### src/rtl/load_store_unit.sv
`default_nettype none
// ============================================================================
// Module   : load_store_unit
// Purpose  : MEM-stage initiator for a byte-addressed data memory bus.
//            Issues word-aligned beats with byte strobes over a req/ack
//            handshake, splits word-crossing accesses into two beats,
//            extends load data and stalls the pipeline until complete.
// Options  : MISALIGN_TRAP_EN - when defined, misaligned H/W accesses raise
//            lsu_err without bus traffic instead of being split.
// Revision : 1.0 - initial release
// ============================================================================
module load_store_unit #(
    parameter int TIMEOUT_CYC = 255
) (
    input  logic        clock,
    input  logic        reset_n,
    input  logic        cpu_valid,
    input  logic        MemRead,
    input  logic        MemWrite,
    input  logic [2:0]  funct3,
    input  logic [31:0] endereco,
    input  logic [31:0] write_data,
    output logic        stall,
    output logic [31:0] read_data,
    output logic        done,
    output logic        lsu_err,
    output logic        mem_req,
    output logic        mem_we,
    output logic [31:0] mem_addr,
    output logic [3:0]  mem_wstrb,
    output logic [31:0] mem_wdata,
    input  logic        mem_ack,
    input  logic [31:0] mem_rdata
);

    // Counter only needs to reach TIMEOUT_CYC-1; the abort fires on that value.
    localparam int                 c_CNT_W   = (TIMEOUT_CYC > 1) ? $clog2(TIMEOUT_CYC) : 1;
    localparam logic [c_CNT_W-1:0] c_TO_LAST = c_CNT_W'((TIMEOUT_CYC > 0) ? TIMEOUT_CYC - 1 : 0);
    localparam logic               c_TO_EN   = (TIMEOUT_CYC > 0);

    typedef enum logic [1:0] {
        S_IDLE  = 2'd0,
        S_BEAT1 = 2'd1,
        S_BEAT2 = 2'd2,
        S_RESP  = 2'd3
    } state_t;

    state_t              r_state;
    logic [c_CNT_W-1:0]  r_cnt;
    logic [1:0]          r_ofs;
    logic [2:0]          r_f3;
    logic                r_split;
    logic [3:0]          r_strb_hi;
    logic [31:0]         r_rdata1;

    logic                w_req;
    logic [3:0]          w_base;
    logic [7:0]          w_mask;
    logic                w_split;
    logic                w_illegal;
    logic                w_reject;
    logic [63:0]         w_wdbl;
    logic [63:0]         w_ld_dbl;
    logic [63:0]         w_ld_sh;
    logic [31:0]         w_ld_raw;
    logic [31:0]         w_ld_ext;
    logic                w_timeout;

    // Decode the incoming request: lane mask, split need and legality.
    always_comb begin
        w_req = cpu_valid & (MemRead | MemWrite);
        case (funct3[1:0])
            2'b00:   w_base = 4'b0001;
            2'b01:   w_base = 4'b0011;
            default: w_base = 4'b1111;
        endcase
        // Lanes [3:0] go in the first beat, lanes [7:4] overflow into the second.
        w_mask    = {4'b0000, w_base} << endereco[1:0];
        // 011/111 and 110 are undefined; unsigned forms only exist for loads.
        w_illegal = (funct3[1:0] == 2'b11) | (funct3[2:1] == 2'b11) | (funct3[2] & MemWrite);
`ifdef MISALIGN_TRAP_EN
        w_split   = 1'b0;
        w_reject  = w_illegal | (funct3[0] & endereco[0]) | (funct3[1] & (|endereco[1:0]));
`else
        w_split   = |w_mask[7:4];
        w_reject  = w_illegal;
`endif
        // Rotate store data so byte 0 lands on lane a; both beats share it.
        w_wdbl    = {write_data, write_data} << {endereco[1:0], 3'b000};
    end

    // Assemble and extend the load result from the beat(s) just acknowledged.
    always_comb begin
        w_ld_dbl = (r_state == S_BEAT2) ? {mem_rdata, r_rdata1} : {32'h0, mem_rdata};
        w_ld_sh  = w_ld_dbl >> {r_ofs, 3'b000};
        w_ld_raw = w_ld_sh[31:0];
        case (r_f3)
            3'b000:  w_ld_ext = {{24{w_ld_raw[7]}}, w_ld_raw[7:0]};
            3'b001:  w_ld_ext = {{16{w_ld_raw[15]}}, w_ld_raw[15:0]};
            3'b100:  w_ld_ext = {24'h0, w_ld_raw[7:0]};
            3'b101:  w_ld_ext = {16'h0, w_ld_raw[15:0]};
            default: w_ld_ext = w_ld_raw;
        endcase
        w_timeout = c_TO_EN & ~mem_ack & (r_cnt == c_TO_LAST);
    end

    // Stall is combinational in IDLE so an accepted request costs no bubble.
    assign stall = ((r_state == S_IDLE) & w_req) | (r_state == S_BEAT1) | (r_state == S_BEAT2);

    // Main sequencer: accept, drive beats until ack or timeout, then respond.
    always_ff @(posedge clock) begin
        if (!reset_n) begin
            r_state   <= S_IDLE;
            r_cnt     <= '0;
            r_ofs     <= 2'b00;
            r_f3      <= 3'b000;
            r_split   <= 1'b0;
            r_strb_hi <= 4'h0;
            r_rdata1  <= 32'h0;
            mem_req   <= 1'b0;
            mem_we    <= 1'b0;
            mem_addr  <= 32'h0;
            mem_wstrb <= 4'h0;
            mem_wdata <= 32'h0;
            done      <= 1'b0;
            lsu_err   <= 1'b0;
            read_data <= 32'h0;
        end else begin
            done      <= 1'b0;
            lsu_err   <= 1'b0;
            read_data <= 32'h0;
            case (r_state)
                S_IDLE: begin
                    if (w_req) begin
                        if (w_reject) begin
                            // Error still passes through RESP so stall drops for a cycle.
                            lsu_err <= 1'b1;
                            r_state <= S_RESP;
                        end else begin
                            r_ofs     <= endereco[1:0];
                            r_f3      <= funct3;
                            r_split   <= w_split;
                            r_strb_hi <= MemWrite ? w_mask[7:4] : 4'h0;
                            r_cnt     <= '0;
                            mem_req   <= 1'b1;
                            mem_we    <= MemWrite;
                            mem_addr  <= {endereco[31:2], 2'b00};
                            mem_wstrb <= MemWrite ? w_mask[3:0] : 4'h0;
                            mem_wdata <= MemWrite ? w_wdbl[63:32] : 32'h0;
                            r_state   <= S_BEAT1;
                        end
                    end
                end
                S_BEAT1, S_BEAT2: begin
                    if (mem_ack) begin
                        if ((r_state == S_BEAT1) && r_split) begin
                            mem_addr  <= mem_addr + 32'd4;
                            mem_wstrb <= r_strb_hi;
                            r_rdata1  <= mem_rdata;
                            r_cnt     <= '0;
                            r_state   <= S_BEAT2;
                        end else begin
                            mem_req   <= 1'b0;
                            mem_we    <= 1'b0;
                            mem_addr  <= 32'h0;
                            mem_wstrb <= 4'h0;
                            mem_wdata <= 32'h0;
                            done      <= 1'b1;
                            read_data <= mem_we ? 32'h0 : w_ld_ext;
                            r_state   <= S_RESP;
                        end
                    end else if (w_timeout) begin
                        // Abandon the beat; a committed first store beat stays committed.
                        mem_req   <= 1'b0;
                        mem_we    <= 1'b0;
                        mem_addr  <= 32'h0;
                        mem_wstrb <= 4'h0;
                        mem_wdata <= 32'h0;
                        lsu_err   <= 1'b1;
                        r_state   <= S_RESP;
                    end else begin
                        r_cnt <= r_cnt + c_CNT_W'(1);
                    end
                end
                S_RESP: begin
                    r_state <= S_IDLE;
                end
                default: begin
                    r_state <= S_IDLE;
                end
            endcase
        end
    end

endmodule
`default_nettype wire
### config.mk
export PLATFORM = asap7
export DESIGN_NAME = load_store_unit
export DESIGN_NICKNAME = d
export VERILOG_FILES = /design/src/rtl/load_store_unit.sv
export SDC_FILE = /design/constraint.sdc
export NUM_CORES = 1
export LEC_CHECK = 0
export BUFFER_PORTS_ARGS = -buffer_cell BUFx2_ASAP7_75t_R
export CAP_MARGIN = 25
export CELL_PAD_IN_SITES_DETAIL_PLACEMENT = 1
export CELL_PAD_IN_SITES_GLOBAL_PLACEMENT = 1
export CORE_MARGIN = 2.5
export CORE_UTILIZATION = 40
export CORNER = TC
export DETAILED_ROUTE_END_ITERATION = 8
export MAX_ROUTING_LAYER = M5
export PLACE_DENSITY_LB_ADDON = 0.1
export SYNTH_ARGS = -nofsm -noshare
export SYNTH_HDL_FRONTEND = slang
export SYNTH_SLANG_ARGS = --single-unit
### constraint.sdc
# times in ps, capacitances in fF
create_clock -name clock -period 670 [get_ports clock]
set_clock_uncertainty 10 [all_clocks]
set_input_delay 33.5 -clock clock [delete_from_list [all_inputs] [get_ports clock]]
set_output_delay 33.5 -clock clock [all_outputs]
set_load 5 [all_outputs]
# Word level (Yosys, flattened, before mapping)
# Index checks and enable logic that the tools add are counted.
totals:
  ff_bits: 156
  input_bits: 105
  out_inout_bits: 105
  wordCells: 114
classes:
  addsub: 2
  eq_ne: 16
  n_shift: 3
  n_mux: 50
  n_bitwise: 13
  n_reduce_logical: 15
ops:
  columns: ["cell", "n"]
  rows:
  - ["32-bit 2-to-1 mux", 10]
  - ["32-bit case mux with 2 select lines", 2]
  - ["32-bit case mux with 4 select lines", 1]
  - ["64-bit 2-to-1 mux", 1]
  - ["64-bit by 5-bit left shift with 64-bit output", 1]
  - ["64-bit by 5-bit >> shifter with 32-bit output", 1]
  - ["8-bit 2-to-1 mux", 5]
  - ["32-bit by 3-bit adder with 32-bit output (second input constant)", 1]
  - ["4-bit 2-to-1 mux", 7]
  - ["4-bit case mux with 2 select lines", 2]
  - ["8-bit case mux with 2 select lines", 1]
  - ["1-bit 2-to-1 mux", 13]
  - ["3-bit != test (second input constant)", 4]
  - ["5-bit AND reduction", 2]
  - ["3-bit AND reduction", 3]
  - ["8-bit by 1-bit adder with 8-bit output (second input constant)", 1]
  - ["2-bit equality test (second input constant)", 4]
  - ["8-bit equality test (second input constant)", 1]
  - ["2-bit 2-to-1 mux", 4]
  - ["4-bit by 2-bit left shift with 8-bit output", 1]
  - ["3-bit equality test (second input constant)", 2]
  - ["1-bit case mux with 2 select lines", 3]
  - ["2-bit case mux with 3 select lines", 1]
  - ["1-bit OR", 5]
  - ["14 further kinds", 23]

# Depth between registers and ports, before layout
# Gate-level depths: netlist (run 1).
logic_depth:
  depth_word: 7
  ltp_mapped: 9
  depth_no_buf: 6

# Worst setup path after synthesis (run 1)
# OpenSTA, ideal clock, no wires.
synth_path:
  path_type: "register -> register"
  startpoint: "register mem_addr[2]"
  endpoint: "register mem_addr[31]"
  setup_ps: 6.8
  arrival_time_ps: 330.9
  t_required_ps: 653.2
  slack_ps: 322.3
  path_stages_with_launch: 8
  n_path_buf: 1
  period_less_slack_ps: 347.7
  path_cell_list: "DFFHQNx1 OR5x1 BUFx6f OR4x2 OR5x1 OA211x2 OR3x1 OA211x2"
synth_via:
  elab_chain_len: 4
synth_rtl:
  columns: ["item", "line", "text"]
  rows:
  - ["start: declaration", "29", "output logic [31:0] mem_addr,"]
  - ["start signal: assignment", "147", "mem_addr <= {endereco[31:2], 2'b00};"]
  - ["start signal: assignment", "157", "mem_addr <= mem_addr + 32'd4;"]
  - ["32-bit by 3-bit adder with 32-bit output", "157", null]
  - ["32-bit 2-to-1 mux", "156", "if ((r_state == S_BEAT1) && r_split) begin"]
  - ["32-bit 2-to-1 mux", "155", "if (mem_ack) begin"]
  - ["32-bit case mux with 2 select lines", "132", "case (r_state)"]
# No other way between the ends.
# A chain may end at the register's enable or synchronous reset.

# Final worst setup path (run 1)
layout_path:
  startpoint: "register r_state[1]"
  endpoint: "register read_data[25]"
layout_via:
  elab_chain_len: 4
  elab_cells_between_ends: 9
  cone_classes: "2 x eq/ne; 1 x shift; 2 x mux; 1 x bitwise; 3 x reduce/logical"
layout_rtl:
  columns: ["item", "line", "text"]
  rows:
  - ["start: declaration", "48", "state_t r_state;"]
  - ["start signal: assignment", "113", "r_state <= S_IDLE;"]
  - ["start signal: assignment", "138", "r_state <= S_RESP;"]
  - ["start signal: assignment", "150", "r_state <= S_BEAT1;"]
  - ["2-bit equality test or 2-bit by 1-bit equality test with 1-bit output (tied branches)", "94, 132, 156", null]
  - ["64-bit 2-to-1 mux or 2-bit OR reduction (tied branches)", "94, 132", null]
  - ["64-bit by 5-bit >> shifter with 32-bit output or 1-bit inverter (tied branches)", null, null]
  - ["32-bit case mux with 4 select lines or 5-bit OR reduction (tied branches)", null, null]
  - ["end signal: assignment", "169", "read_data <= mem_we ? 32'h0 : w_ld_ext;"]
  - ["end: declaration", "24", "output logic [31:0] read_data,"]
# Several ways; a longest one is shown, not always the timed one.

==> results of run 1 <==
==> per-layer routing <==
metal  global-route usage [%]  vias up  part of all wire [%]
M1                          -     4706                     -
M2                       19.5     6712                    38
M3                       18.8      644                    48
M4                       3.91      148                   9.8
M5                       2.85        0                   4.6
M6                          -        0                     0
M7                          -        -                     0
==> area by class of cell <==
class	instances	area [µm²]	area share (%)
clock buffers	25	4.81	2.92
inverters	181	7.92	4.81
well taps	136	3.97	2.41
multi-input cells	761	78.4	47.6
clock inverters	7	0.627	0.381
repair buffers	325	24.3	14.8
flip-flops and latches	153	44.6	27.1
tie cells	2	0.0875	0.0531
==> repair_timing <==
item / CTS / global route
hold buffers: 101 / 1
setup buffers: 0 / 0
setup endpoints to repair: 0 / 0
endpoints found under the hold margin: 70 / 1
==> sequential cells by signal (all words and copies together) (netlist names) <==
register and cells:
mem_wdata 32, r_rdata1 32, read_data 32, mem_addr 30, r_cnt 8, mem_wstrb 4, r_f3 3, r_strb_hi 3
r_ofs 2, r_state 2, done 1, lsu_err 1, mem_req 1, mem_we 1, r_split 1
==> through the flow <==
step / power (µW) / cell area [µm²] / utilization [%]
after floorplan: 1260 / 139 / -
after global placement: 1420 / 151 / 44.4
after detailed placement: 1420 / 152 / 44.5
after CTS: 1690 / 165 / 48.3
after global routing: 1750 / 165 / 48.3
final: 1690 / 165 / 48.3
==> power breakdown <==
group          leakage [µW]  internal [µW]  switching, µW
Sequential           0.0339            412           49.7
Combinational         0.108            418            543
Clock               0.00782            152            114
Total                 0.150            982            706
==> cells in the mapped netlist <==
library cell,n,area (µm²)
OR4x2,2,0.233
XNOR2x2,1,0.160
OR5x1,3,0.350
BUFx2,98,7.14
AO33x2,3,0.437
AO221x1,7,1.02
NOR2x1,16,1.40
TIELOx1,1,0.0437
AO211x2,1,0.233
NAND2x1,77,6.74
OR2x2,31,2.71
AOI211x1,17,2.97
OR2x4,1,0.117
AND2x2,71,6.21
AOI21x1,5,0.583
AO22x1,10,1.31
DFFHQNx1,153,44.6
INVx1,181,7.92
NOR3x1,2,0.321
OR4x1,9,0.919
OA211x2,160,18.7
BUFx6f,1,0.146
OA21x2,60,6.12
AO32x1,44,5.13
OAI21x1,8,0.933
AND3x1,36,3.15
AOI221x1,1,0.204
AO21x1,129,11.3
BUFx3,4,0.350
XNOR2x1,1,0.175
AND5x1,2,0.233
AOI22x1,2,0.292
AND4x1,9,0.919
OR3x1,46,4.02
OA31x2,7,1.53
==> kinds of logic (layout without fill, tap and decap cells) <==
logic type	after synthesis	count (layout)	synth area share [%]
AOI/OAI and AO/OA	454	454	36.6
xor gates and xnor gates	2	2	0.242
buffers and inverters	284	538	11.2
DFF	153	153	32.2
other	1	2	0.0316
and+or+nand+nor	305	305	19.7
==> path summary, 6_finish.rpt <==
check	from	endpoint	slack, ps	cells after the start
setup reg to reg	r_state[1]	read_data[25]	174	7
setup / recovery	r_state[1]	read_data[25]	174	7
hold / removal	MemWrite	r_strb_hi[0]	7	4
hold reg to reg	mem_wdata[10]	mem_wdata[10]	48	1
==> layout by cell type, fill, tap and decap left out, types with 8 or more instances in the layout <==
| cell | Yosys | final |
|---|---|---|
| BUFx2 | 98 | 312 |
| INVx1 | 181 | 181 |
| OA211x2 | 160 | 160 |
| DFFHQNx1 | 153 | 153 |
| AO21x1 | 129 | 129 |
| NAND2x1 | 77 | 77 |
| AND2x2 | 71 | 71 |
| OA21x2 | 60 | 60 |
| OR3x1 | 46 | 46 |
| AO32x1 | 44 | 44 |
| AND3x1 | 36 | 36 |
| OR2x2 | 31 | 31 |
| AOI211x1 | 17 | 17 |
| NOR2x1 | 16 | 16 |
| BUFx10 | 0 | 16 |
| BUFx3 | 4 | 14 |
| AO22x1 | 10 | 10 |
| OR4x1 | 9 | 9 |
| AND4x1 | 9 | 9 |
| OAI21x1 | 8 | 8 |
==> worst max-delay path: cells and delay by family, from the launching register on <==
family / cells / cell delay, ps
buf+inv: 2 / 98
flops: 1 / 56
simple gates: 2 / 138
compound gates: 3 / 157
==> results.cfg, run 1 <==
[worst_setup_path]
cp_slowest_cell = AND2x2
critical_path.cell_chain = BUFx3, INVx1, AND2x2, OA211x2, AND4x1, AO22x1, AO21x1
worstPathRequired_ps = 731
max_stage_delay_ps = 91
crit_path_end_kind = flip-flop
critical_path.max_fanout = 40
arrival_ps = 558
worstSetupStartpointType = flip-flop
critical_path_class = reg -> reg

[placement]
io_buffers = 207
dp_hpwl_um = 3190
place_congestion = 0.642
dp_slack_ps = 186
placed_cells = 1456

[final_layout]
fill_cells = 2449
stdcell_count = 1590
antenna_cells = 0
drive_gt1_share_pct = 47.7
fin_nets = 1546
syn_to_final_growth_pct = 18.9

[status]
status = finished, final reports clean

[drt]
drtIter0Drc = 284
drt-m2-wl_um = 1670
m3_length_um = 2120
m4_length_um = 435
vias = 12200
drc_errors = 0
ant_nets = 0
firstDrtPassIters = 4
finalWirelength_um = 4420
avgRoutedWirePerCell_um = 2.78
vias_per_cell = 7.68

[timing]
min_period_over_period_pct = 74.1
period_minus_slack_ps = 496
setup_ws_ps = 174
worst_pin_slew_ps = 252
whs_ps = 6.71
fmax_mhz = 2010
slew_violations = 0
slew_headroom_pct = 21.2
final_hold_viol_count = 0
rsz0062_at_grt = no
fin_tns_setup_ps = 0
setup_viol_count_final = 0

[cts]
clk_latency_ps = 87
htree_num_levels = 4
cts_resized = 0
cts_buffers = 17
clkSinkCount = 153
clk_pin_slew_ps = 18
cts_tree = done
cts_buffer_depth = 2
cts_root_buffer = BUFx4

[floorplanning]
initial_core_util_pct = 40.6
rows = 68
dieWidth_um = 23.6
core_area_um2 = 341
pin_count = 210
dieArea_um2 = 558
die_y_um = 23.6

[global_route]
grt_pass1_vias = 11400
grt_max_degree = 57
grt_pass1_wl_um = 6550
grt_usage_pct = 12.1
grt_overflow = 0

[flow_run]
cap_violations = 0

[yosys]
synth_area_um2 = 139
synth.distinct_cells = 35
yosysSeqAreaShare_pct = 32.2
yosys_warnings = 1
synth_cells = 1199
syn_area_per_cell_um2 = 0.116
ys_ff_latch = 153

[worst_hold_path]
min_path_type = in -> reg

[power]
ir_drop_v = 0.00256
p_leak_uw = 0.150
power_density_mw_per_mm2 = 10300
(Power assumes the default switching activity.)
==> run 2: changes to the inputs <==
clock period = 485 ps   (was 670 ps; I/O delays follow)
==> run 2 against run 1 <==
Die area stayed put. Critical path depth is 1 lower. Maximum frequency is 7.9% higher. Wire length is 0.99% higher. Non-clock buffer count is 59 higher. Clock power is 40% higher. Sequential share of layout area is 0.87 points lower. Cell area is 3.3% higher. Global-route usage is 0.16 points higher. First-iteration DRC count is 39% higher. Largest cell class unchanged. Largest power group unchanged.
==> results.cfg, run 2 (same netlist as run 1, synthesis figures left out) <==
[drt]
vias = 12300
vias_per_cell = 7.47
avgRoutedWirePerCell_um = 2.71
finalWirelength_um = 4470
drtIter0Drc = 396
drc_errors = 0
ant_nets = 0
firstDrtPassIters = 4

[placement]
placed_cells = 1461
dp_slack_ps = 52.1
dp_hpwl_um = 3230
place_area_um2 = 152
place_congestion = 0.613
io_buffers = 207

[final_layout]
syn_to_final_growth_pct = 22.8
design_area_um2 = 170
stdcell_count = 1649
drive_gt1_share_pct = 49.8
antenna_cells = 0
reg.largest.list = mem_wdata x32, r_rdata1 x32, read_data x32
fin_nets = 1605
final_cell_mix = BUFx2, INVx1, OA211x2
final_common_cell = BUFx2
finalCoreUtilization_pct = 49.9
fill_cells = 2514

[worst_setup_path]
max_stage_delay_ps = 109
worstSetupStartpointType = flip-flop
critPathMostFrequentCell = AOI211x1
cp_slowest_cell = DFFHQNx1
path_buf_inv = 1
worstPathRequired_ps = 540
critical_path.max_fanout = 60
crit_path_end_kind = flip-flop
critical_path_class = reg -> reg
critical_path.cell_chain = XNOR2x2, NOR2x1, AOI211x1, BUFx6f, OA211x2, AOI211x1
path_delay_family = compound AO/OA/AOI/OAI gates
arrival_ps = 516

[cts]
cts_buffers = 17
cts_root_buffer = BUFx4
cts_resized = 0
clk_pin_slew_ps = 21
cts_tree = done
cts_buffer_depth = 2
clk_latency_ps = 88
clkSinkCount = 153
htree_num_levels = 4

[timing]
setup_ws_ps = 24.8
fin_tns_setup_ps = 0
worst_pin_slew_ps = 233
fmax_mhz = 2170
min_period_over_period_pct = 94.9
setup_viol_count_final = 0
slew_headroom_pct = 27.2
final_hold_viol_count = 0
period_minus_slack_ps = 460
rsz0062_at_grt = no
slew_violations = 0

[floorplanning]
dieWidth_um = 23.6
rows = 68
dieArea_um2 = 558
core_area_um2 = 341
pin_count = 210
die_y_um = 23.6
initial_core_util_pct = 40.6

[global_route]
grt_pass1_vias = 11800
grt_max_degree = 110
grt_pass1_wl_um = 6670
grt_overflow = 0
grt_usage_pct = 12.2

[status]
status = finished, final reports clean

[power]
p_leak_uw = 0.155
power_density_mw_per_mm2 = 13900
ir_drop_v = 0.00396

[worst_hold_path]
min_path_type = in -> reg

[flow_run]
cap_violations = 0
[run 2: final timing paths]
kind	start	to	slack (ps)	cells past startpoint
setup / recovery	r_state[1]	mem_wdata[20]	25	6
hold / removal	write_data[8]	mem_wdata[8]	5	5
setup reg to reg	r_state[1]	mem_wdata[20]	25	6
hold reg to reg	mem_wdata[14]	mem_wdata[14]	48	1
[run 2: per-layer routing]
layer	routed length (µm)	up-vias	track usage (%)
M7	0	-	-
M6	0	0	-
M5	205	0	2.87
M4	432	143	4.02
M3	2130	624	19.2
M2	1700	6721	19.5
M1	-	4824	-
[run 2: area by class of cell]
cell class | count | area, µm² | share of cell area, %
inverter | 181 | 7.92 | 4.65
sequential | 153 | 44.6 | 26.2
multi-input combinational | 761 | 78.4 | 46.0
tap | 136 | 3.97 | 2.33
tie | 2 | 0.0875 | 0.0514
timing repair buffer | 384 | 28.5 | 16.8
clock inverter | 13 | 2.73 | 1.60
clock buffer | 19 | 4.01 | 2.36
[run 2: per-stage QoR]
stage,hold WS (ps),power [µW]
after global placement,48.2,1970
after global routing,0.499,2450
after CTS,0.0194,2370
final,5.39,2360
after floorplan,28.9,1740
after detailed placement,48.6,1970
[run 2: repair_timing]
action                                 in CTS  in global routing
setup buffers                               0                  0
endpoints found under the hold margin      88                  5
hold buffers                              151                  5
[run 2: where the power goes]
group	switching, µW	total (µW)	internal, µW
clock network	179	371	192
registers	77.5	646	569
logic	745	1340	599
total	1000	2360	1360
[run 2: tightest hold or removal path, stage by stage]
cell      delay, ps
BUFx2            16
INVx1             8
OA211x2          25
AOI211x1         10
OA211x2          31
==> run 3: changes to the inputs <==
--- a/config.mk
+++ b/config.mk
@@ -8,8 +8,8 @@
 export BUFFER_PORTS_ARGS = -buffer_cell BUFx2_ASAP7_75t_R
 export CAP_MARGIN = 25
-export CELL_PAD_IN_SITES_DETAIL_PLACEMENT = 1
-export CELL_PAD_IN_SITES_GLOBAL_PLACEMENT = 1
+export CELL_PAD_IN_SITES_DETAIL_PLACEMENT = 0
+export CELL_PAD_IN_SITES_GLOBAL_PLACEMENT = 2
 export CORE_MARGIN = 2.5
-export CORE_UTILIZATION = 40
+export CORE_UTILIZATION = 35
 export CORNER = TC
 export DETAILED_ROUTE_END_ITERATION = 8
==> constraint.sdc (replaced) <==
# times in ps, capacitances in fF
create_clock -name clock -period 485 [get_ports clock]
set_clock_uncertainty 10 [all_clocks]
set_input_delay 72.75 -clock clock [delete_from_list [all_inputs] [get_ports clock]]
set_output_delay 72.75 -clock clock [all_outputs]
set_load 5 [all_outputs]
==> run 3 against run 2 <==
Sequential power hardly changed. Register-to-register slack improved by 31 ps. Global-route usage fell by 1.5 points. Via count decreased by 5.9%. Maximum frequency up 7.1%. First-iteration DRC count down 28%. Cell area down 6.4%. Worst hold slack improved by 2.7 ps. Critical path type unchanged. Largest power group unchanged.
==> results.cfg, run 3 (same netlist as run 1, synthesis figures left out) <==
[timing]
slew_headroom_pct = 32.2
setup_viol_count_final = 0
worst_pin_slew_ps = 217
setup_ws_ps = 55.3
period_minus_slack_ps = 430
fin_tns_setup_ps = 0
final_hold_viol_count = 0
rsz0062_at_grt = no
slew_violations = 0
min_period_over_period_pct = 88.6
fmax_mhz = 2330

[floorplanning]
die_y_um = 24.9
initial_core_util_pct = 36.0
pin_count = 210
dieWidth_um = 24.9
core_area_um2 = 385
rows = 72
dieArea_um2 = 620

[power]
design_power_total_uw = 2380
p_leak_uw = 0.145
ir_drop_v = 0.00438
power_density_mw_per_mm2 = 14900

[worst_setup_path]
arrival_ps = 486
max_stage_delay_ps = 87
critical_path.max_fanout = 49
crit_path_end_kind = flip-flop
critical_path.cell_chain = INVx1, OR4x1, BUFx3, OA211x2, AOI211x1
cp_slowest_cell = OR4x1
worstPathRequired_ps = 541
worstSetupStartpointType = flip-flop
critical_path_class = reg -> reg

[placement]
io_buffers = 207
dp_slack_ps = 61.0
place_congestion = 0.627
place_area_um2 = 153
dp_hpwl_um = 3250

[final_layout]
finalCoreUtilization_pct = 41.4
reg.largest.list = mem_wdata x32, r_rdata1 x32, read_data x32
drive_gt1_share_pct = 44.2
seq_area_um2 = 44.6
final_common_cell = BUFx2
fin_nets = 1453
antenna_cells = 0
fill_cells = 2153
design_area_um2 = 159
syn_to_final_growth_pct = 15.0
multiInputGateArea_um2 = 78.4
final_cell_mix = BUFx2, INVx1, OA211x2

[cts]
cts_root_buffer = BUFx4
htree_num_levels = 4
clkSinkCount = 153
cts_tree = done
clk_latency_ps = 90
cts_resized = 0
cts_buffers = 17
post-cts-setup-buffers = 0
clk_pin_slew_ps = 17
cts_buffer_depth = 2
holdBufCountCts = 0

[drt]
finalWirelength_um = 4390
top_layer_used = M5
m4_length_um = 396
m3_length_um = 2100
drc_errors = 0
avgRoutedWirePerCell_um = 2.92
vias_per_cell = 7.70
vias = 11600
drtIter0Drc = 287
drt-m2-wl_um = 1640
ant_nets = 0
firstDrtPassIters = 4

[global_route]
grt_pass1_vias = 10800
grt_usage_pct = 10.8
grt_overflow = 0
grt_pass1_wl_um = 6380
grt_max_degree = 109

[worst_hold_path]
min_path_type = in -> reg

[flow_run]
cap_violations = 0

[status]
status = finished, final reports clean
[run 3: cell count changes in the layout (fill, tap and decap cells not counted), sizes merged]
cell     previous run  this run
INV               188       190
CKINVDC             6         1
BUF               403       254
[run 3: worst paths after layout]
kind / depth (start not counted) / slack [ps] / end / from
max: 5 / 55 / mem_wdata[12] / r_state[1]
min: 3 / 8 / mem_addr[17] / endereco[17]
max reg2reg: 5 / 55 / mem_wdata[12] / r_state[1]
min reg2reg: 1 / 48 / mem_wdata[13] / mem_wdata[13]
[run 3: per-layer routing]
layer | GRT usage (%) | up-vias
M5 | 3.00 | 0
M7 | - | -
M1 | - | 4520
M2 | 16.7 | 6373
M4 | 3.81 | 132
M6 | - | 0
M3 | 16.8 | 559
[run 3: final cells by class]
cell class | count | share of cell area, %
multi-input cells | 761 | 49.2
flip-flops and latches | 153 | 28.0
repair buffers | 232 | 10.9
inverters | 181 | 4.97
clock buffers | 22 | 3.49
well taps | 144 | 2.63
clock inverters | 10 | 0.778
tie cells | 2 | 0.0549
[run 3: worst max-delay path, delay by kind of cell, from the launching register on]
| kind | cells | cell delay (ps) |
|---|---|---|
| compound gates | 2 | 85 |
| buf+inv | 2 | 124 |
| flops | 1 | 82 |
| simple gates | 1 | 87 |
[run 3: power by group]
part | total (µW) | internal (µW) | switching, µW
clock | 433 | 259 | 173
sequential | 646 | 569 | 77.3
combinational | 1300 | 570 | 733
[run 3: per-stage QoR]
step           hold WS (ps)  instances
2_1_floorplan          46.4       1200
3_3_place_gp           48.4       1472
3_5_place_dp           47.8       1472
4_1_cts               0.286       1504
5_1_grt               0.561       1505
6_report               8.12       1505
